[src/rtl/mc_sequencer.sv]
// Microcode address sequencer: next-address selection, bounded return stack,
// and single-level vectored interrupt entry with a sticky pending register.
module mc_sequencer #(
    parameter int AW    = 11,
    parameter int SD    = 4,
    parameter int NIRQ  = 8,
    parameter int VBASE = 2**AW - 2*NIRQ
) (
    input  logic                       CLK,
    input  logic                       RESET,
    input  logic                       EN,
    input  logic [2:0]                 OP,
    input  logic [AW-1:0]              TARGET,
    input  logic                       COND,
    input  logic [NIRQ-1:0]            REQ,
    input  logic [NIRQ-1:0]            IMASK,
    output logic [AW-1:0]              ADDR,
    output logic [NIRQ-1:0]            IACK,
    output logic                       INTACT,
    output logic [$clog2(SD+1)-1:0]    DEPTH,
    output logic                       OVF,
    output logic                       UNF
);

    localparam int DW = $clog2(SD + 1);

    typedef enum logic [2:0] {
        OP_INC  = 3'd0,
        OP_JMP  = 3'd1,
        OP_JCC  = 3'd2,
        OP_CALL = 3'd3,
        OP_RET  = 3'd4,
        OP_IRET = 3'd5,
        OP_WAIT = 3'd6,
        OP_RSV  = 3'd7
    } op_e;

    // Registered state
    logic [AW-1:0]   addr_q,   addr_d;
    logic [NIRQ-1:0] pend_q,   pend_d;
    logic [NIRQ-1:0] iack_q,   iack_d;
    logic            intact_q, intact_d;
    logic [DW-1:0]   depth_q,  depth_d;
    logic            ovf_q,    ovf_d;
    logic            unf_q,    unf_d;
    logic [AW-1:0]   stk_q [SD];
    logic [AW-1:0]   stk_d [SD];

    // Decoded instruction and interrupt selection
    op_e             op;
    logic [AW-1:0]   addr_inc;
    logic [AW-1:0]   pop_val;
    logic [AW-1:0]   op_next;
    logic [AW-1:0]   op_ret;
    logic            op_push;
    logic            op_pop;
    logic            op_iret;
    logic            irq_hit;
    logic [NIRQ-1:0] irq_onehot;
    logic [AW-1:0]   irq_vec;
    logic            take_irq;
    logic            do_push;
    logic            do_pop;
    logic [AW-1:0]   push_val;

    assign op = op_e'(OP);

    // Lowest-numbered enabled pending request wins.
    always_comb begin
        // NOTE: every output of a combinational block gets a default first, so no path leaves it unassigned and infers a latch.
        irq_hit    = 1'b0;
        irq_onehot = '0;
        irq_vec    = '0;
        for (int i = NIRQ - 1; i >= 0; i--) begin
            if (pend_q[i] && IMASK[i]) begin
                irq_hit       = 1'b1;
                irq_onehot    = '0;
                irq_onehot[i] = 1'b1;
                irq_vec       = AW'(VBASE + 2 * i);
            end
        end
    end

    assign take_irq = EN && !intact_q && irq_hit;

    // op_next is where the OP itself goes; op_ret is what an interrupt entry
    // saves in its place (WAIT resumes past itself rather than re-waiting).
    always_comb begin
        addr_inc = addr_q + AW'(1);
        pop_val  = (depth_q == '0) ? '0 : stk_q[0];
        op_next  = addr_inc;
        op_ret   = addr_inc;
        op_push  = 1'b0;
        op_pop   = 1'b0;
        op_iret  = 1'b0;
        case (op)
            OP_JMP: begin
                op_next = TARGET;
                op_ret  = TARGET;
            end
            OP_JCC: begin
                if (COND) begin
                    op_next = TARGET;
                    op_ret  = TARGET;
                end
            end
            OP_CALL: begin
                op_next = TARGET;
                op_ret  = TARGET;
                op_push = 1'b1;
            end
            OP_RET: begin
                op_next = pop_val;
                op_ret  = pop_val;
                op_pop  = 1'b1;
            end
            OP_IRET: begin
                op_next = pop_val;
                op_ret  = pop_val;
                op_pop  = 1'b1;
                op_iret = 1'b1;
            end
            OP_WAIT: begin
                op_next = addr_q;
            end
            default: begin
            end
        endcase
    end

    always_comb begin
        addr_d   = addr_q;
        intact_d = intact_q;
        iack_d   = '0;
        do_push  = 1'b0;
        do_pop   = 1'b0;
        push_val = addr_inc;
        if (EN) begin
            if (take_irq) begin
                addr_d   = irq_vec;
                intact_d = 1'b1;
                iack_d   = irq_onehot;
                do_push  = 1'b1;
                push_val = op_ret;
            end else begin
                addr_d  = op_next;
                do_push = op_push;
                do_pop  = op_pop;
                if (op_iret) begin
                    intact_d = 1'b0;
                end
            end
        end
        // A new request on the bit being acknowledged keeps it pending.
        pend_d = (pend_q & ~(take_irq ? irq_onehot : '0)) | REQ;
    end

    // Stack is a shift register with the top at index 0, so an overflowing
    // push drops the deepest entry off the far end.
    always_comb begin
        stk_d   = stk_q;
        depth_d = depth_q;
        ovf_d   = ovf_q;
        unf_d   = unf_q;
        if (do_push) begin
            for (int i = SD - 1; i > 0; i--) begin
                stk_d[i] = stk_q[i-1];
            end
            stk_d[0] = push_val;
            if (depth_q == DW'(SD)) begin
                ovf_d = 1'b1;
            end else begin
                depth_d = depth_q + DW'(1);
            end
        end else if (do_pop) begin
            for (int i = 0; i < SD - 1; i++) begin
                stk_d[i] = stk_q[i+1];
            end
            stk_d[SD-1] = '0;
            if (depth_q == '0) begin
                unf_d = 1'b1;
            end else begin
                depth_d = depth_q - DW'(1);
            end
        end
    end

    always_ff @(posedge CLK) begin
        // NOTE: sequential state uses non-blocking assignments so every flop samples pre-edge values.
        if (RESET) begin
            addr_q   <= '0;
            pend_q   <= '0;
            iack_q   <= '0;
            intact_q <= 1'b0;
            depth_q  <= '0;
            ovf_q    <= 1'b0;
            unf_q    <= 1'b0;
            // NOTE: the stack array is cleared on reset, so a pop from an empty stack never exposes stale data.
            for (int i = 0; i < SD; i++) begin
                stk_q[i] <= '0;
            end
        end else begin
            addr_q   <= addr_d;
            pend_q   <= pend_d;
            iack_q   <= iack_d;
            intact_q <= intact_d;
            depth_q  <= depth_d;
            ovf_q    <= ovf_d;
            unf_q    <= unf_d;
            stk_q    <= stk_d;
        end
    end

    assign ADDR   = addr_q;
    assign IACK   = iack_q;
    assign INTACT = intact_q;
    assign DEPTH  = depth_q;
    assign OVF    = ovf_q;
    assign UNF    = unf_q;

endmodule

[config.mk]
export PLATFORM = ihp-sg13g2
export DESIGN_NAME = mc_sequencer
export DESIGN_NICKNAME = d
export VERILOG_FILES = /design/src/rtl/mc_sequencer.sv
export SDC_FILE = /design/constraint.sdc
export NUM_CORES = 1
export LEC_CHECK = 0
export BUFFER_PORTS_ARGS = -buffer_cell sg13g2_buf_1
export CORE_MARGIN = 25
export CORE_UTILIZATION = 40
export DETAILED_ROUTE_END_ITERATION = 7
export GPL_TIMING_DRIVEN = 0
export PLACE_DENSITY = 0.63
export REMOVE_ABC_BUFFERS = 1
export SYNTH_ARGS = -nofsm -noshare
export SYNTH_HDL_FRONTEND = slang
export SYNTH_SLANG_ARGS = --single-unit
[constraint.sdc]
create_clock -name CLK -period 1.39 [get_ports CLK]
set_input_delay 0.139 -clock CLK [delete_from_list [all_inputs] [get_ports CLK]]
set_output_delay 0.139 -clock CLK [all_outputs]
set_load 0.01 [all_outputs]
==> flow_summary.toml <==
[drt]
detail_route.wirelength_um = 19800
top_layer_in_use = "Metal4"
vias_post_dr = 4396
route.antenna.remaining_nets = 0
wl_metal4_um = 741
drt-vias-per-instance = 6.09
routed-wl-metal3_um = 8620
detail_route.drc_violations = 0
post_drt_wl_per_cell_um = 27.4
drt_pass_1_iters = 4
drt_iter0_markers = 321
wl_metal2_um = 10400

[global_route]
grt_usage_pct = 7.11
antenna_found_initial = 0
overflow = 0
wire_length_of_the_first_global_routing_pass_um = 29800
grt_pass1_vias = 4286
largest_net_degree_at_the_start_of_global_routing = 17

[die]
fp.dieH_um = 194
io_pins = 59
std_cell_rows = 37
die_area_um2 = 37500
core_outline_area_um2 = 20000
fp.dieW_um = 194
well_tap_count = 0
initial_utilization_pct = 41.2

[cts]
cts.clk_slew.worst_paths_ns = 0.03
clock_tree.root_cell = "buf_8"
h-tree-depth = 4
cts_buffer_depth = 2
cts_inserted_buffers = 17
worst_skew_pair.late_latency_ns = 0.29
cts.sinks = 77
cts_tree = "done"

[timing]
worst-slew-pin-transition_ns = 0.403
timing.max_slew.rel_slack_pct = 83.9
min_period_over_period_pct = 98.9
worst_slack_ns = 0.0156
number_of_max_fanout_violations_in_the_final_report = 1
fmax_mhz = 728
min_period_ns = 1.37
worst_hold_slack_ns = 0.0180
timing.clock.skew_ns = 0.00402
final-hold-violation-count = 0
drv_slew = 0
tns_ns = 0
timing.final.setup_violations = 0
rsz0062_at_grt = "true"

[job]
cap_viol_max_count = 0

[final_layout]
share_of_cells_above_drive_strength_1_pct = 13.0
num_antenna_cells = 0
nets = 755
syn_to_final_growth_pct = 30.1
final_core_utilization_pct = 53.6
num-fill-cells = 1122
stdcell_area_um2 = 10700

[critical_path]
crit_path_cell_trace = "a22oi_1 -> buf_1 -> buf_2 -> and4_2 -> o21ai_1 -> buf_2 -> buf_8 -> buf_16 -> nor3_2 -> nor4_2"
cp.required_ns = 1.56
critPathLaunchType = "flip-flop"
critPathCaptureType = "flip-flop"
slowest_stage = "dfrbpq_2"
path_delay_family = "buffers and inverters"
arrival_time_reported_for_the_critical_path_endpoint_ns = 1.54
cpPeakStageDelay_ns = 0.19
worstPathBufferInverterCount = 5
critical_path_peak_fanout = 8
timing_worst_setup_path_type = "reg -> reg"
critical-path-top-cell-by-count = "buf_2"

[placement]
dpl_cell_area_um2 = 9040
detailedPlace.worstSlack_ns = -0.749
placement.io_buffers = 58
post-dp-hpwl_um = 14700
globalplace.congestion = 0.506

[power_and_ir_drop]
p_int_mw = 5.43
power_frac_clock_pct = 36.3
p_per_area_nw_per_um2 = 635
power.share.sequential_pct = 49.2
combPwrFrac_pct = 14.4
power_switching_share_pct = 20.3
ir_drop_v = 0.00987
power.switching_mw = 1.38
power.static_leakage_nw = 647

[yosys]
synth_top_cells_by_area = "dfrbpq_1 (46%), nor2_1 (6.0%), mux2_1 (5.9%)"
synth_area_per_cell_um2 = 16.1
post_synthesis_sequential_area_ratio_pct = 45.7
synthDistinctLibCells = 35
ys.warnings.count = 1
yosys-top-cells-count = "dfrbpq_1 (77), nor2_1 (68), a21oi_1 (35), nor3_1 (32), o21ai_1 (31)"
syn-cell-area_um2 = 8250
postSynth.topFlopCell = "dfrbpq_1"
yosys.area.top_type_share_pct = 45.7
synthesis.instances = 512
synth.ff_latch_count = 77
yosys.area.top_type = "dfrbpq_1"
yosysMostFrequentCell = "dfrbpq_1"

[outcome]
violations = "fanout limit"
run_status = "finished with violations"

[min_path]
worst_hold_path_type = "in -> reg"
area by class of cell:
cell class                 instances  area (um^2)  share of cell area (%)
clock buffer                      17          749                    6.98
multi-input combinational        370         3910                    36.4
sequential                        77         3780                    35.3
clock inverter                     3         16.3                   0.152
tie                               77          559                    5.21
inverter                          20          109                    1.01
timing repair buffer             158         1610                    15.0
timing repair:
| action | in CTS | in global routing |
|---|---|---|
| pin swaps | 12 | 24 |
| resized for setup | 35 | 54 |
| hold endpoints to repair | 6 | 0 |
| hold buffers | 6 | 0 |
| setup endpoints to repair | 65 | 49 |
| setup buffers | 24 | 21 |
final timing paths:
path	cells past startpoint	end	startpoint	slack, ns
worst max-delay path	10	stk_q[38]$_SDFFE_PP0P_	pend_q[1]$_SDFF_PP0_	0.02
worst min-delay path	3	pend_q[5]$_SDFF_PP0_	REQ[5]	0.02
worst min register to register	2	UNF$_SDFFE_PP0P_	UNF$_SDFFE_PP0P_	0.29
worst max register to register	10	stk_q[38]$_SDFFE_PP0P_	pend_q[1]$_SDFF_PP0_	0.02
worst reg2reg max path, delay by kind of cell (launching register included):
family / cells / stage delay (ns)
AO/OA/AOI/OAI: 2 / 0.23
buffers and inverters: 5 / 0.51
flip-flops: 1 / 0.19
AND/OR/NAND/NOR: 3 / 0.31
power groups by stage:
stage / clock [mW] / sequential (mW) / combinational [mW]
detailed placement: 0 / 3.37 / 0.746
global route: 2.62 / 3.37 / 1.08
global placement: 0 / 3.38 / 0.699
CTS: 2.52 / 3.35 / 0.835
floorplan: 0 / 3.36 / 0.469
finish: 2.47 / 3.35 / 0.984
state kept, by name, summed over array words and instances, names as in the netlist:
register / cells
IACK: 8
UNF: 1
pend_q: 8
DEPTH: 3
stk_q: 44
ADDR: 11
INTACT: 1
OVF: 1
per-layer routing:
layer | vias to the layer above | global-route usage, %
Metal5 | - | 0
Metal4 | 0 | 0.120
Metal3 | 127 | 11.3
Metal2 | 2047 | 17.7
Metal1 | 2222 | -
kinds of logic after synthesis:
group,share of synthesized area (%)
muxes,5.94
AOI/OAI and AO/OA,14.1
buffers and inverters,7.83
other,0.0880
xor gates and xnor gates,1.23
DFF,45.7
and+or+nand+nor,25.1
metrics by stage:
| stage | cells | power [mW] |
|---|---|---|
| 6_report | 722 | 6.81 |
| 5_1_grt | 722 | 7.06 |
| 4_1_cts | 701 | 6.70 |
| 3_5_place_dp | 652 | 4.12 |
| 3_3_place_gp | 602 | 4.08 |
| 2_1_floorplan | 544 | 3.83 |
placed cells by master, fill, tap and decap left out, drive strengths merged, types with 4 or more instances in the layout:
master / instances
nand4: 14
tiehi: 77
or2: 6
o21ai: 31
a221oi: 29
nand2b: 4
dlygate4sd3: 6
nor2: 70
xnor2: 4
nand3: 25
nand3b: 5
mux2: 27
or3: 4
a22oi: 7
buf: 169
and3: 6
nand2: 32
inv: 23
and2: 15
nor3: 39
a21oi: 37
dfrbpq: 77
(Power assumes the default switching activity.)
